### src/rtl/nv_nvdla_pdp_rdma_sched_pkg.sv
// Shared types and command payload layout for the PDP RDMA split scheduler.
package nv_nvdla_pdp_rdma_sched_pkg;

  typedef enum logic [1:0] {
    IDLE  = 2'd0,
    ISSUE = 2'd1,
    DRAIN = 2'd2,
    DONE  = 2'd3
  } sched_state_e;

  localparam int X_OFFSET_W = 13;
  localparam int WIDTH_W    = 10;
  localparam int IDX_W      = 8;

  localparam int PD_W         = 33;
  localparam int PD_WIDTH_LSB = 0;
  localparam int PD_XOFF_LSB  = 10;
  localparam int PD_IDX_LSB   = 23;
  localparam int PD_FIRST_BIT = 31;
  localparam int PD_LAST_BIT  = 32;

  function automatic logic [PD_W-1:0] pack_cmd_pd(
    input logic                  is_last,
    input logic                  is_first,
    input logic [IDX_W-1:0]      idx,
    input logic [X_OFFSET_W-1:0] x_offset,
    input logic [WIDTH_W-1:0]    width_m1
  );
    logic [PD_W-1:0] pd;
    pd = '0;
    pd[PD_LAST_BIT]                   = is_last;
    pd[PD_FIRST_BIT]                  = is_first;
    pd[PD_IDX_LSB +: IDX_W]           = idx;
    pd[PD_XOFF_LSB +: X_OFFSET_W]     = x_offset;
    pd[PD_WIDTH_LSB +: WIDTH_W]       = width_m1;
    return pd;
  endfunction

endpackage

### src/rtl/nv_nvdla_pdp_rdma_split_sched_if.sv
// Command handshake toward the RDMA ingress plus split completion from the egress.
interface nv_nvdla_pdp_rdma_split_sched_if;
  import nv_nvdla_pdp_rdma_sched_pkg::*;

  logic            sched2ig_cmd_valid;
  logic            sched2ig_cmd_ready;
  logic [PD_W-1:0] sched2ig_cmd_pd;
  logic            eg2sched_split_done;

  modport master (
    output sched2ig_cmd_valid,
    output sched2ig_cmd_pd,
    input  sched2ig_cmd_ready,
    input  eg2sched_split_done
  );

  modport slave (
    input  sched2ig_cmd_valid,
    input  sched2ig_cmd_pd,
    output sched2ig_cmd_ready,
    output eg2sched_split_done
  );
endinterface

### src/rtl/nv_nvdla_pdp_rdma_split_cnt.sv
// Outstanding-split up/down counter with limit compare and sticky underflow error.
module nv_nvdla_pdp_rdma_split_cnt #(
  parameter int MAX_OUTSTANDING = 2,
  parameter int CNT_W           = 3
) (
  input  logic i_clk,
  input  logic i_rst_n,
  input  logic i_clr,
  input  logic i_inc,
  input  logic i_dec,
  output logic o_below_lim,
  output logic o_zero,
  output logic o_err
);
  logic [CNT_W-1:0] r_cnt;
  logic             r_err;
  logic             w_underflow;
  logic             w_dec_ok;

  assign o_zero      = (r_cnt == '0);
  assign o_below_lim = (r_cnt < CNT_W'(MAX_OUTSTANDING));
  assign o_err       = r_err;

  // a simultaneous inc cancels the dec, so only a lone dec at zero is an underflow
  assign w_underflow = i_dec && !i_inc && o_zero;
  assign w_dec_ok    = i_dec && !i_inc && !o_zero;

  always_ff @(posedge i_clk) begin
    if (!i_rst_n) begin
      r_cnt <= '0;
      r_err <= 1'b0;
    end else begin
      if (w_underflow) r_err <= 1'b1;
      if (i_clr)                r_cnt <= '0;
      else if (i_inc && !i_dec) r_cnt <= r_cnt + CNT_W'(1);
      else if (w_dec_ok)        r_cnt <= r_cnt - CNT_W'(1);
    end
  end
endmodule

### src/rtl/nv_nvdla_pdp_rdma_split_sched.sv
// PDP RDMA split scheduler: turns one read operation into per-split ingress
// commands, limits splits in flight and pulses op_done once all have returned.
//
// state | meaning
// IDLE  | waiting for reg2dp_op_load
// ISSUE | presenting split commands while below the outstanding limit
// DRAIN | every split issued, waiting for the egress to return them
// DONE  | one-cycle sched_op_done pulse
module nv_nvdla_pdp_rdma_split_sched
  import nv_nvdla_pdp_rdma_sched_pkg::*;
#(
  parameter int MAX_OUTSTANDING = 2,
  parameter int CNT_W           = 3
) (
  input  logic                      nvdla_core_clk,
  input  logic                      nvdla_core_rstn,
  input  logic                      reg2dp_op_load,
  input  logic [IDX_W-1:0]          reg2dp_split_num,
  input  logic [X_OFFSET_W-1:0]     reg2dp_cube_in_width,
  input  logic [WIDTH_W-1:0]        reg2dp_partial_width_in_first,
  input  logic [WIDTH_W-1:0]        reg2dp_partial_width_in_mid,
  input  logic [WIDTH_W-1:0]        reg2dp_partial_width_in_last,
  nv_nvdla_pdp_rdma_split_sched_if.master sched_if,
  output logic                      sched_busy,
  output logic                      sched_op_done,
  output logic                      sched_err
);
  sched_state_e          r_state;
  sched_state_e          w_state_nxt;
  logic [IDX_W-1:0]      r_split_num;
  logic [IDX_W-1:0]      r_split_idx;
  logic [WIDTH_W-1:0]    r_cube_w;
  logic [WIDTH_W-1:0]    r_first_w;
  logic [WIDTH_W-1:0]    r_mid_w;
  logic [WIDTH_W-1:0]    r_last_w;
  logic [X_OFFSET_W-1:0] r_x_offset;
  logic                  r_issued_all;

  logic [WIDTH_W-1:0]    w_width_m1;
  logic                  w_load;
  logic                  w_valid;
  logic                  w_hs;
  logic                  w_is_first;
  logic                  w_is_last;
  logic                  w_below_lim;
  logic                  w_zero;
  logic                  w_unused_cube;

  // cube widths above 1023 are a configuration error; the upper bits are dropped
  assign w_unused_cube = ^reg2dp_cube_in_width[X_OFFSET_W-1:WIDTH_W];

  assign w_load     = (r_state == IDLE) && reg2dp_op_load;
  assign w_is_first = (r_split_idx == '0);
  assign w_is_last  = (r_split_idx == r_split_num);
  assign w_valid    = (r_state == ISSUE) && w_below_lim;
  assign w_hs       = w_valid && sched_if.sched2ig_cmd_ready;

  always_comb begin
    w_width_m1 = r_mid_w;
    if (r_split_num == '0)  w_width_m1 = r_cube_w;
    else if (w_is_first)    w_width_m1 = r_first_w;
    else if (w_is_last)     w_width_m1 = r_last_w;
  end

  always_comb begin
    w_state_nxt = r_state;
    case (r_state)
      IDLE:    if (reg2dp_op_load)          w_state_nxt = ISSUE;
      ISSUE:   if (w_hs && w_is_last)       w_state_nxt = DRAIN;
      DRAIN:   if (r_issued_all && w_zero)  w_state_nxt = DONE;
      DONE:                                 w_state_nxt = IDLE;
      default:                              w_state_nxt = IDLE;
    endcase
  end

  always_ff @(posedge nvdla_core_clk) begin
    if (!nvdla_core_rstn) begin
      r_state      <= IDLE;
      r_split_num  <= '0;
      r_split_idx  <= '0;
      r_cube_w     <= '0;
      r_first_w    <= '0;
      r_mid_w      <= '0;
      r_last_w     <= '0;
      r_x_offset   <= '0;
      r_issued_all <= 1'b0;
    end else begin
      r_state <= w_state_nxt;
      if (w_load) begin
        r_split_num  <= reg2dp_split_num;
        r_cube_w     <= reg2dp_cube_in_width[WIDTH_W-1:0];
        r_first_w    <= reg2dp_partial_width_in_first;
        r_mid_w      <= reg2dp_partial_width_in_mid;
        r_last_w     <= reg2dp_partial_width_in_last;
        r_split_idx  <= '0;
        r_x_offset   <= '0;
        r_issued_all <= 1'b0;
      end else if (w_hs) begin
        r_split_idx <= r_split_idx + IDX_W'(1);
        // wraps modulo 2^13 by construction
        r_x_offset  <= r_x_offset + {{(X_OFFSET_W-WIDTH_W){1'b0}}, w_width_m1} + X_OFFSET_W'(1);
        if (w_is_last) r_issued_all <= 1'b1;
      end
    end
  end

  nv_nvdla_pdp_rdma_split_cnt #(
    .MAX_OUTSTANDING (MAX_OUTSTANDING),
    .CNT_W           (CNT_W)
  ) u_split_cnt (
    .i_clk       (nvdla_core_clk),
    .i_rst_n     (nvdla_core_rstn),
    .i_clr       (w_load),
    .i_inc       (w_hs),
    .i_dec       (sched_if.eg2sched_split_done),
    .o_below_lim (w_below_lim),
    .o_zero      (w_zero),
    .o_err       (sched_err)
  );

  // payload is driven to zero whenever no command is offered
  assign sched_if.sched2ig_cmd_valid = w_valid;
  assign sched_if.sched2ig_cmd_pd    = w_valid ?
      pack_cmd_pd(w_is_last, w_is_first, r_split_idx, r_x_offset, w_width_m1) : '0;

  assign sched_busy    = (r_state != IDLE);
  assign sched_op_done = (r_state == DONE);
endmodule

### src/flat_wrapper.sv
// flat-port wrapper written by rule: the top's interface ports become plain ports
module nv_nvdla_pdp_rdma_split_sched_flat import nv_nvdla_pdp_rdma_sched_pkg::*;
#(
  parameter int MAX_OUTSTANDING = 2,
  parameter int CNT_W           = 3
)
  (nvdla_core_clk, nvdla_core_rstn, reg2dp_op_load, reg2dp_split_num, reg2dp_cube_in_width, reg2dp_partial_width_in_first, reg2dp_partial_width_in_mid, reg2dp_partial_width_in_last, sched_busy, sched_op_done, sched_err, sched_if_sched2ig_cmd_valid, sched_if_sched2ig_cmd_pd, sched_if_sched2ig_cmd_ready, sched_if_eg2sched_split_done);
  nv_nvdla_pdp_rdma_split_sched_if sched_if_i ();
  input  logic nvdla_core_clk;
  input  logic nvdla_core_rstn;
  input  logic reg2dp_op_load;
  input  logic [IDX_W-1:0] reg2dp_split_num;
  input  logic [X_OFFSET_W-1:0] reg2dp_cube_in_width;
  input  logic [WIDTH_W-1:0] reg2dp_partial_width_in_first;
  input  logic [WIDTH_W-1:0] reg2dp_partial_width_in_mid;
  input  logic [WIDTH_W-1:0] reg2dp_partial_width_in_last;
  output logic sched_busy;
  output logic sched_op_done;
  output logic sched_err;
  output wire logic [$bits(sched_if_i.sched2ig_cmd_valid)-1:0] sched_if_sched2ig_cmd_valid;
  output wire logic [$bits(sched_if_i.sched2ig_cmd_pd)-1:0] sched_if_sched2ig_cmd_pd;
  input wire logic [$bits(sched_if_i.sched2ig_cmd_ready)-1:0] sched_if_sched2ig_cmd_ready;
  input wire logic [$bits(sched_if_i.eg2sched_split_done)-1:0] sched_if_eg2sched_split_done;
  assign sched_if_sched2ig_cmd_valid = sched_if_i.sched2ig_cmd_valid;
  assign sched_if_sched2ig_cmd_pd = sched_if_i.sched2ig_cmd_pd;
  assign sched_if_i.sched2ig_cmd_ready = sched_if_sched2ig_cmd_ready;
  assign sched_if_i.eg2sched_split_done = sched_if_eg2sched_split_done;
  nv_nvdla_pdp_rdma_split_sched #(.MAX_OUTSTANDING(MAX_OUTSTANDING), .CNT_W(CNT_W)) u_core (.nvdla_core_clk(nvdla_core_clk), .nvdla_core_rstn(nvdla_core_rstn), .reg2dp_op_load(reg2dp_op_load), .reg2dp_split_num(reg2dp_split_num), .reg2dp_cube_in_width(reg2dp_cube_in_width), .reg2dp_partial_width_in_first(reg2dp_partial_width_in_first), .reg2dp_partial_width_in_mid(reg2dp_partial_width_in_mid), .reg2dp_partial_width_in_last(reg2dp_partial_width_in_last), .sched_if(sched_if_i), .sched_busy(sched_busy), .sched_op_done(sched_op_done), .sched_err(sched_err));
endmodule
### config.mk
export PLATFORM = asap7
export DESIGN_NAME = nv_nvdla_pdp_rdma_split_sched_flat
export DESIGN_NICKNAME = d
export VERILOG_FILES = /design/src/rtl/nv_nvdla_pdp_rdma_sched_pkg.sv /design/src/rtl/nv_nvdla_pdp_rdma_split_sched_if.sv /design/src/rtl/nv_nvdla_pdp_rdma_split_cnt.sv /design/src/rtl/nv_nvdla_pdp_rdma_split_sched.sv /design/src/flat_wrapper.sv
export SDC_FILE = /design/constraint.sdc
export NUM_CORES = 1
export LEC_CHECK = 0
export ABC_AREA = 1
export BUFFER_PORTS_ARGS = -buffer_cell BUFx2_ASAP7_75t_R
export CAP_MARGIN = 10
export CORE_UTILIZATION = 45
export CORNER = TC
export DETAILED_ROUTE_END_ITERATION = 10
export PLACE_DENSITY = 0.7
export SYNTH_ARGS = -nofsm -noshare
export SYNTH_HDL_FRONTEND = slang
export SYNTH_HIERARCHICAL = 1
export SYNTH_MINIMUM_KEEP_SIZE = 0
export SYNTH_SLANG_ARGS = --single-unit
### constraint.sdc
# times in ps, capacitances in fF
create_clock -name nvdla_core_clk -period 410 [get_ports nvdla_core_clk]
set_input_delay 20.5 -clock nvdla_core_clk [delete_from_list [all_inputs] [get_ports nvdla_core_clk]]
set_output_delay 20.5 -clock nvdla_core_clk [all_outputs]
set_load 1 [all_outputs]
# [Word-level counts from Yosys, hierarchy flattened]
# Index checks and enable logic that the tools add are counted.
[classes] muxes=10 n_lt_le_gt_ge=1 n_bitwise=1 add_sub_neg=5 eq_ne=7 n_reduce_logical=21
[ops] op="$mux 33" count=1
[ops] op="$mux 10" count=3
[ops] op="$logic_not 8->1" count=2
[ops] op="$add 13x1->13 const B" count=1
[ops] op="$add 13x10->13" count=1
[ops] op="$logic_and 1x1->1" count=9
[ops] op="$add 8x1->8 const B" count=1
[ops] op="$eq 8x8->1" count=1
[ops] op="$pmux 2 s4" count=1
[ops] op="$mux 2" count=3
[ops] op="$mux 3" count=2
[ops] op="$eq 2x2->1 const B" count=2
[ops] op="$ne 2x2->1 const B" count=2
[ops] op="$reduce_bool 2->1" count=2
[ops] op="$add 3x1->3 const B" count=1
[ops] op="$logic_not 1->1" count=3
[ops] op="$logic_not 3->1" count=1
[ops] op="$lt 3x2->1 const B" count=1
[ops] op="$reduce_and 3->1" count=1
[ops] op="$sub 3x1->3 const B" count=1
[ops] op="$eq 2x1->1 const B" count=1
[ops] op="$logic_not 2->1" count=1
[ops] op="$ne 2x1->1 const B" count=1
[ops] op="$reduce_and 2->1" count=1
[ops] op="2 further kinds" count=2
[word_totals] inputBits=56 ff_bits=76 output_inout_bits=37

# [Logic depth before layout (Yosys ltp)]
# Gate-level depths: netlist of the first run.
[logic_depth] word_depth=8 depth_mapped=16 ltp_nobuf=15

# [By module]
# The synthesis of the first run kept the hierarchy.
[modules_own_cells] module="nv_nvdla_pdp_rdma_split_sched" cells_each=594 n_inst=1 area_per_inst_um2=72.565 seq_area_each_um2=20.995
[modules_own_cells] module="nv_nvdla_pdp_rdma_split_cnt" cells_each=34 n_inst=1 area_per_inst_um2=4.491 seq_area_each_um2=1.166

# [Worst setup path before layout of the first run]
# Ideal clock, no wire load.
[synth_timing] path_kind="flip-flop to flip-flop" start="register u_core.r_split_idx[1]" end="register u_core.r_x_offset[6]" t_arrival_ps=420.0 path_buffers=0 setup_slack_ps=-27.9 synth_period_minus_slack_ps=437.9 t_required_ps=392.2 path_stages_with_launch=15 setup_ps=17.8 path_cell_list="DFFHQNx1 -> XNOR2x2 -> NAND2x1 -> NOR2x2 -> NAND2x2 -> NOR2x1 -> INVx1 -> AOI21x1 -> OR2x2 -> FAx1 -> INVx1 -> NAND3x2 -> NAND2x1 -> XOR2x2 -> OA21x2"
[synth_between] elab_chain_len=6
[synth_lines] element="from (decl)" line_no="nv_nvdla_pdp_rdma_split_sched.sv:31" rtl="logic [IDX_W-1:0] r_split_idx;"
[synth_lines] element="from (signal assigned)" line_no="nv_nvdla_pdp_rdma_split_sched.sv:99" rtl="r_split_idx <= r_split_idx + IDX_W'(1);"
[synth_lines] element="$eq 8x8->1" line_no="nv_nvdla_pdp_rdma_split_sched.sv:54" rtl="assign w_is_last = (r_split_idx == r_split_num);"
[synth_lines] element="$mux 10" line_no="nv_nvdla_pdp_rdma_split_sched.sv:62" rtl="else if (w_is_last) w_width_m1 = r_last_w;"
[synth_lines] element="$mux 10 *" line_no="nv_nvdla_pdp_rdma_split_sched.sv:61" rtl="else if (w_is_first) w_width_m1 = r_first_w;"
[synth_lines] element="$mux 10 *" line_no="nv_nvdla_pdp_rdma_split_sched.sv:60" rtl="if (r_split_num == '0) w_width_m1 = r_cube_w;"
[synth_lines] element="$add 13x10->13 *" line_no="nv_nvdla_pdp_rdma_split_sched.sv:101" rtl="r_x_offset <= r_x_offset + {{(X_OFFSET_W-WIDTH_W){1'b0}}, w_width_m1} + X_OFFSET_W'(1);"
[synth_lines] element="$add 13x1->13 *" line_no="nv_nvdla_pdp_rdma_split_sched.sv:101"
[synth_lines] element="to (signal assigned)" line_no="nv_nvdla_pdp_rdma_split_sched.sv:101"
[synth_lines] element="to (decl)" line_no="nv_nvdla_pdp_rdma_split_sched.sv:36" rtl="logic [X_OFFSET_W-1:0] r_x_offset;"
# Mark *: on every way between the ends. The rest lies on a longest branch, timed or not.
# A chain may end at the register's enable or synchronous reset.

# [Worst setup path after layout of the first run]
[layout_timing] start="register u_core.r_split_idx[7]" end="register u_core.r_x_offset[12]"
# Same word-level chain as after synthesis.

==> results of run 1 <==
-- synth_stat cells (2+ instances only) --
cell / number / area (um^2)
OA21x2: 98 / 10.00
INVx1: 83 / 3.630
DFFHQNx1: 76 / 22.16
AOI21x1: 56 / 6.532
NAND2x1: 44 / 3.849
NOR2x1: 43 / 3.762
OAI21x1: 39 / 4.549
AND2x2: 33 / 2.887
XOR2x2: 26 / 4.170
AO21x1: 24 / 2.100
BUFx2: 19 / 1.385
NOR2x2: 14 / 2.041
AND3x1: 13 / 1.137
NAND3x1: 9 / 1.443
NAND2x2: 8 / 1.166
XNOR2x2: 6 / 0.9623
INVx2: 5 / 0.2916
XOR2x1: 4 / 0.6998
AND4x1: 3 / 0.3062
AND2x4: 2 / 0.2916
BUFx6f: 2 / 0.2916
NAND3x2: 2 / 0.5832
NOR3x1: 2 / 0.3208
XNOR2x1: 2 / 0.3499
-- per-layer routing --
metal  track usage (%)  up-vias
M1                   -     2456
M2               19.57     3184
M3               18.68      244
M4               2.192       70
M5               3.116        0
M6                   0        0
M7                   0        -
-- registers in the layout, summed over array words and instances, names as in the netlist --
| signal | flops |
|---|---|
| u_core/r_x_offset | 13 |
| u_core/r_cube_w | 10 |
| u_core/r_first_w | 10 |
| u_core/r_last_w | 10 |
| u_core/r_mid_w | 10 |
| u_core/r_split_idx | 8 |
| u_core/r_split_num | 8 |
| u_core/u_split_cnt/r_cnt | 3 |
| u_core/r_state | 2 |
| u_core/r_issued_all | 1 |
| u_core/u_split_cnt/o_err | 1 |
-- timing repair --
item / CTS / global route
setup endpoints to repair: 1 / 9
hold buffers: 98 / 0
endpoints found under the hold margin: 50 / 0
setup buffers: 4 / 9
pin swaps: 0 / 26
gates resized for setup: 0 / 9
-- path summary, 6_finish.rpt --
kind	end	slack, ps	cells after the start	startpoint
setup reg to reg	u_core/r_x_offset[12]	0.2	18	u_core/r_split_idx[7]
hold reg to reg	u_core/r_x_offset[1]	54	1	u_core/r_x_offset[1]
setup / recovery	u_core/r_x_offset[12]	0.2	18	u_core/r_split_idx[7]
hold / removal	u_core/u_split_cnt/r_cnt[1]	3	5	sched_if_eg2sched_split_done
-- power groups by stage --
stage | Clock [mW] | Sequential, mW | Combinational, mW
after floorplan | 0 | 0.263 | 0.229
after global placement | 0 | 0.264 | 0.277
after detailed placement | 0 | 0.265 | 0.280
after CTS | 0.119 | 0.256 | 0.298
after global routing | 0.126 | 0.257 | 0.320
final | 0.119 | 0.256 | 0.306
-- worst max-delay path: cells and delay by family (launching register included) --
family                    cells  cell delay [ps]
buffers and inverters         4               76
AOI/OAI and AO/OA             7              118
xor gates and xnor gates      1               47
and+or+nand+nor               6               83
DFF                           1               70
-- kinds of logic (layout without fill, tap and decap cells) --
kind of cell	count (synthesis)	after routing	share of synthesized area, %
and+or+nand+nor	177	177	23.61
adders and majority gates	1	1	0.2649
xor gates and xnor gates	38	38	8.023
buffers and inverters	117	340	8.874
AOI/OAI and AO/OA	219	219	30.46
DFF	76	76	28.76
-- metrics by stage --
stage	total power [mW]	setup slack (ps)
final	0.6811	0.1842
after CTS	0.6732	0.04824
after detailed placement	0.5451	-0.3927
after global routing	0.7030	-13.14
after floorplan	0.4916	-15.60
after global placement	0.5416	4.237
-- final cells by class --
cell class | instances | area (um^2) | area share [%]
repair buffers | 239 | 18.59 | 19.14
multi-input cells | 435 | 48.23 | 49.67
well taps | 96 | 2.799 | 2.883
inverters | 90 | 4.126 | 4.249
flip-flops and latches | 76 | 22.21 | 22.87
clock buffers | 11 | 1.152 | 1.186
==> impl_metrics.csv, run 1 <==
group,metric,value,unit
critical_path,critPathMaxStageDelay,70,ps
cts,clk_pin_slew_worst_paths,22,ps
routing,detail_route.drc_violations,0,
timing,period_minus_ws_final,409.8,ps
cts,insertion_delay,63,ps
power,internal-power,0.4362,mW
power,p_per_area,7014,mW/mm^2
routing,detailroute.via_count,5954,
timing,max_clock_freq,2440,MHz
placed_design,dp_cells,825,
floorplan,dieArea,227.6,um^2
power,clock_power_share,17.5,%
floorplan,core,168.7,um^2
critical_path,end_kind,"flop",
synth,yosys_most_used_dff,"DFFHQNx1",
routing,route.detailed.vias_per_inst,6.287,
global_routing,globalRouteOverflowTotal,0,
routing,sum_of_routed_wire_segments_on_m2,639,um
synth,synth-seq-cells,76,
timing,slew_headroom,60.88,%
cts,cts_inserted_buffers,9,
placed_design,gp_congestion,0.5798,
power,vdd_drop_max,1802,uV
synth,synth.yosys.seq_area_share,28.76,%
global_routing,grt_max_degree,44,
cts,cts_max_path_buffers,2,
timing,timing_worst_slew_pin_value,125.2,ps
finish,layout_common_cells,"BUFx2, OA21x2, INVx1",
synth,synthDistinctLibCells,39,
finish,finalInstanceArea,97.10,um^2
timing,setup_tns,0,ps
power,power.combinational.fraction,45.0,%
synth,ys_warn_count,34,
timing,final_min_period_over_clock_period,99.96,%
synth,asyncSetResetFlopFracSynth,0,%
cts,cts_tree,"built",
timing,maxSlewViolCount,0,
finish,mostFrequentLayoutCell,"BUFx2",
power,power_switching,0.2448,mW
critical_path,cp-start-kind,"flop",
routing,drt-initial-drc-count,94,
global_routing,grt_usage,8.990,%
floorplan,top_level_ports,93,
run_status,run_status,"finished, final reports clean",
finish,finish.cell_count_without_fillers,947,
floorplan,fp-row-count,48,
floorplan,die-width,15.09,um
cts,cts-htree-levels,3,
finish,fin_nets,908,
placed_design,placed_cell_areas,87.32,um^2
placed_design,dp.final_hpwl,1.281,mm
global_routing,global_route_wire_length_before_repair,2.655,mm
critical_path,worst_ep_required_time,462,ps
floorplan,initial_core_util,45.69,%
critical_path,crit_path_frequent_cell,"OAI21x1",
critical_path,timing.setup.critical_path_class,"flop to flop",
placed_design,placement.io_buffers,89,
timing,rsz0062_at_grt,"yes",
cts,clock_sink_count,76,
power,static-leakage-power,90.37,nW
critical_path,critical_path_peak_fanout,4,
critical_path,crit_path_cell_trace,"XOR2x2 > NOR2x2 > NAND2x2 > NOR2x2 > BUFx3 > NAND2x1 > AOI21x1 > OAI21x1 > BUFx6f > BUFx3 > NAND2x1 > INVx1 > OAI21x1 > AOI21x1 > OAI21x1 > OAI21x1 > OAI21x1 > NOR2x2",
min_path,type_of_the_most_critical_hold_path,"primary input to flop",
finish,final_util,57.57,%
routing,m3_wirelength,820,um
routing,firstDrtPassIters,3,
finish,drive_above_1_share,53.70,%
critical_path,data_arrival_critical_path,462,ps
synth,syn-num-nets,685,
floorplan,die-height,15.09,um
synth,syn-cell-area,77.06,um^2
synth,synthesized_area_per_cell,0.1227,um^2
synth,synthesis.instances,628,
cts,root_buffer,"BUFx4",
routing,top_signal_layer_used,"M5",
routing,wl_m4,105,um
finish,n_diodes,0,
routing,drtAntennaViolNets,0,
timing,final_hold_viol_count,0,
finish,fill_cells,902,
timing,finish_stage_setup_viols,0,
run,maxCapViolations,0,
power,power.sequential.fraction,37.5,%
finish,area.growth.synth_to_final,26.02,%
critical_path,cpMaxStageDelayCell,"DFFHQNx1",
timing,fin_worst_skew,3.792,ps
routing,detail_route.wl_per_cell,1.717,um
routing,routed_wl,1.626,mm
power,switching_share,35.95,%
timing,holdWs,3.457,ps
global_routing,via_count_of_the_first_global_routing_pass,5958,
No activity file was read; power rests on OpenSTA's default activity.
==> run 2, diff against run 1 <==
--- a/config.mk
+++ b/config.mk
@@ -6,12 +6,11 @@
 export NUM_CORES = 1
 export LEC_CHECK = 0
 export ABC_AREA = 1
-export BUFFER_PORTS_ARGS = -buffer_cell BUFx2_ASAP7_75t_R
 export CAP_MARGIN = 10
 export CORE_UTILIZATION = 45
 export CORNER = TC
 export DETAILED_ROUTE_END_ITERATION = 10
-export PLACE_DENSITY = 0.7
+export DONT_BUFFER_PORTS = 1
 export SYNTH_ARGS = -nofsm -noshare
 export SYNTH_HDL_FRONTEND = slang
 export SYNTH_HIERARCHICAL = 1
==> impl_metrics.csv, run 2 (synthesis gave the netlist of run 1 again) <==
group,metric,value,unit
run_status,run_status,"finished, final reports clean",
finish,finalInstanceArea,95.82,um^2
cts,insertion_delay,66,ps
critical_path,end_kind,"flop",
power,power.sequential.fraction,35.8,%
routing,routed_wl,1.705,mm
routing,drt-initial-drc-count,52,
timing,fin_worst_skew,4.281,ps
critical_path,cpMaxStageDelayCell,"DFFHQNx1",
routing,detailroute.via_count,5852,
power,internal-power,0.4531,mW
routing,sum_of_routed_wire_segments_on_m2,690,um
finish,drive_above_1_share,52.05,%
timing,setup_tns,0,ps
power,static-leakage-power,89.46,nW
critical_path,crit_path_cell_trace,"XNOR2x2 > NAND2x1 > NOR2x2 > BUFx6f > NAND3x1 > AOI21x1 > OAI21x1 > BUFx3 > NAND2x1 > AO21x1 > AOI21x1 > OAI21x1 > XOR2x2 > OA21x2",
power,power_switching,0.2612,mW
cts,cts_inserted_buffers,9,
placed_design,placement.io_buffers,0,
cts,cts_tree,"built",
finish,finish.cell_count_without_fillers,924,
placed_design,gp_congestion,0.5560,
finish,fin_nets,880,
finish,max_ffs_per_register,13,
floorplan,top_level_ports,93,
timing,period_minus_ws_final,408.2,ps
floorplan,die-width,15.09,um
critical_path,path_delay_family,"compound AO/OA/AOI/OAI gates",
routing,detail_route.drc_violations,0,
finish,mostFrequentLayoutCell,"BUFx2",
finish,n_diodes,0,
placed_design,dp_cells,739,
routing,m3_wirelength,850,um
timing,timing_worst_slew_pin_value,129.3,ps
timing,maxSlewViolCount,0,
power,total_power,0.7145,mW
finish,area.growth.synth_to_final,24.35,%
timing,finish_stage_setup_viols,0,
floorplan,die-height,15.09,um
global_routing,globalRouteOverflowTotal,0,
cts,cts_max_path_buffers,2,
placed_design,dp.final_hpwl,1.264,mm
critical_path,critical_path_peak_fanout,7,
floorplan,initial_core_util,45.69,%
floorplan,core,168.7,um^2
cts,cts-htree-levels,3,
critical_path,cp_num_buf_inv,2,
critical_path,path_depth,14,
critical_path,cp-start-kind,"flop",
cts,root_buffer,"BUFx4",
min_path,min_delay_path_depth,4,
routing,drtAntennaViolNets,0,
min_path,type_of_the_most_critical_hold_path,"primary input to flop",
routing,detail_route.wl_per_cell,1.845,um
routing,route.detailed.vias_per_inst,6.333,
finish,regMostFlops,"u_core/r_x_offset",
floorplan,fp-row-count,48,
critical_path,worst_ep_required_time,465,ps
global_routing,grt_max_degree,68,
power,p_per_area,7456,mW/mm^2
timing,rsz0062_at_grt,"yes",
critical_path,critPathMaxStageDelay,71,ps
critical_path,ff2ff_path_depth,14,
critical_path,data_arrival_critical_path,463,ps
timing,max_clock_freq,2450,MHz
finish,layout_common_cells,"BUFx2, OA21x2, INVx1",
run,maxCapViolations,0,
timing,holdWs,9.038,ps
global_routing,via_count_of_the_first_global_routing_pass,5792,
timing,final_hold_viol_count,0,
routing,wl_m4,107,um
global_routing,global_route_wire_length_before_repair,2.717,mm
critical_path,timing.setup.critical_path_class,"flop to flop",
power,vdd_drop_max,2290,uV
cts,clock_sink_count,76,
power,switching_share,36.57,%
timing,slew_headroom,59.60,%
cts,clk_pin_slew_worst_paths,26,ps
power,power.combinational.fraction,44.1,%
floorplan,dieArea,227.6,um^2
power,clock_power_share,20.2,%
placed_design,placed_cell_areas,81.39,um^2
routing,firstDrtPassIters,3,
global_routing,grt_usage,9.374,%
timing,final_min_period_over_clock_period,99.56,%
run 2: worst register-to-register path: cells and delay by family, from the launching register on:
family	cells	stage delay, ps
compound gates	6	131
xor+xnor	2	81
flops	1	71
simple gates	4	60
buf+inv	2	55
run 2: final timing paths:
check,to,from,slack (ps)
worst max-delay path,u_core/r_x_offset[7],u_core/r_split_num[1],2
worst min-delay path,u_core/r_last_w[9],reg2dp_partial_width_in_last[9],9
worst max register to register,u_core/r_x_offset[7],u_core/r_split_num[1],2
worst min register to register,u_core/r_x_offset[1],u_core/r_x_offset[1],54
run 2: area by class of cell:
class / count / area (um^2)
timing repair buffer: 211 / 16.91
inverter: 90 / 4.112
sequential: 76 / 22.18
fill: 941 / 72.84
multi-input combinational: 435 / 48.17
tap: 96 / 2.799
clock buffer: 11 / 1.239
clock inverter: 5 / 0.4082
run 2: power by group through the flow:
stage | clock network [mW] | registers (mW) | logic, mW
after floorplan | 0 | 0.263 | 0.229
after global placement | 0 | 0.264 | 0.269
after detailed placement | 0 | 0.265 | 0.271
after CTS | 0.146 | 0.255 | 0.308
after global routing | 0.151 | 0.257 | 0.330
final | 0.144 | 0.255 | 0.315
run 2: per-layer routing:
layer	track usage, %	part of all wire (%)	up-vias
M1	-	-	2408
M4	2.593	6.3	64
M7	0	0	-
M3	19.63	50	259
M2	20.32	40	3121
M6	0	0	0
M5	2.808	3.4	0
run 2: repair_timing:
item	4_1_cts	5_1_grt
setup endpoints to repair	7	9
setup buffers	6	11
hold endpoints to repair	55	0
hold buffers	152	0
gates resized for setup	0	4
pin swaps	6	9
run 2: per-stage QoR:
step	utilization, %	setup slack [ps]
after global placement	48.25	-2.537
after global routing	56.81	-14.26
after CTS	56.11	-0.2905
after detailed placement	48.25	-6.167
after floorplan	-	-15.60
final	56.81	1.788
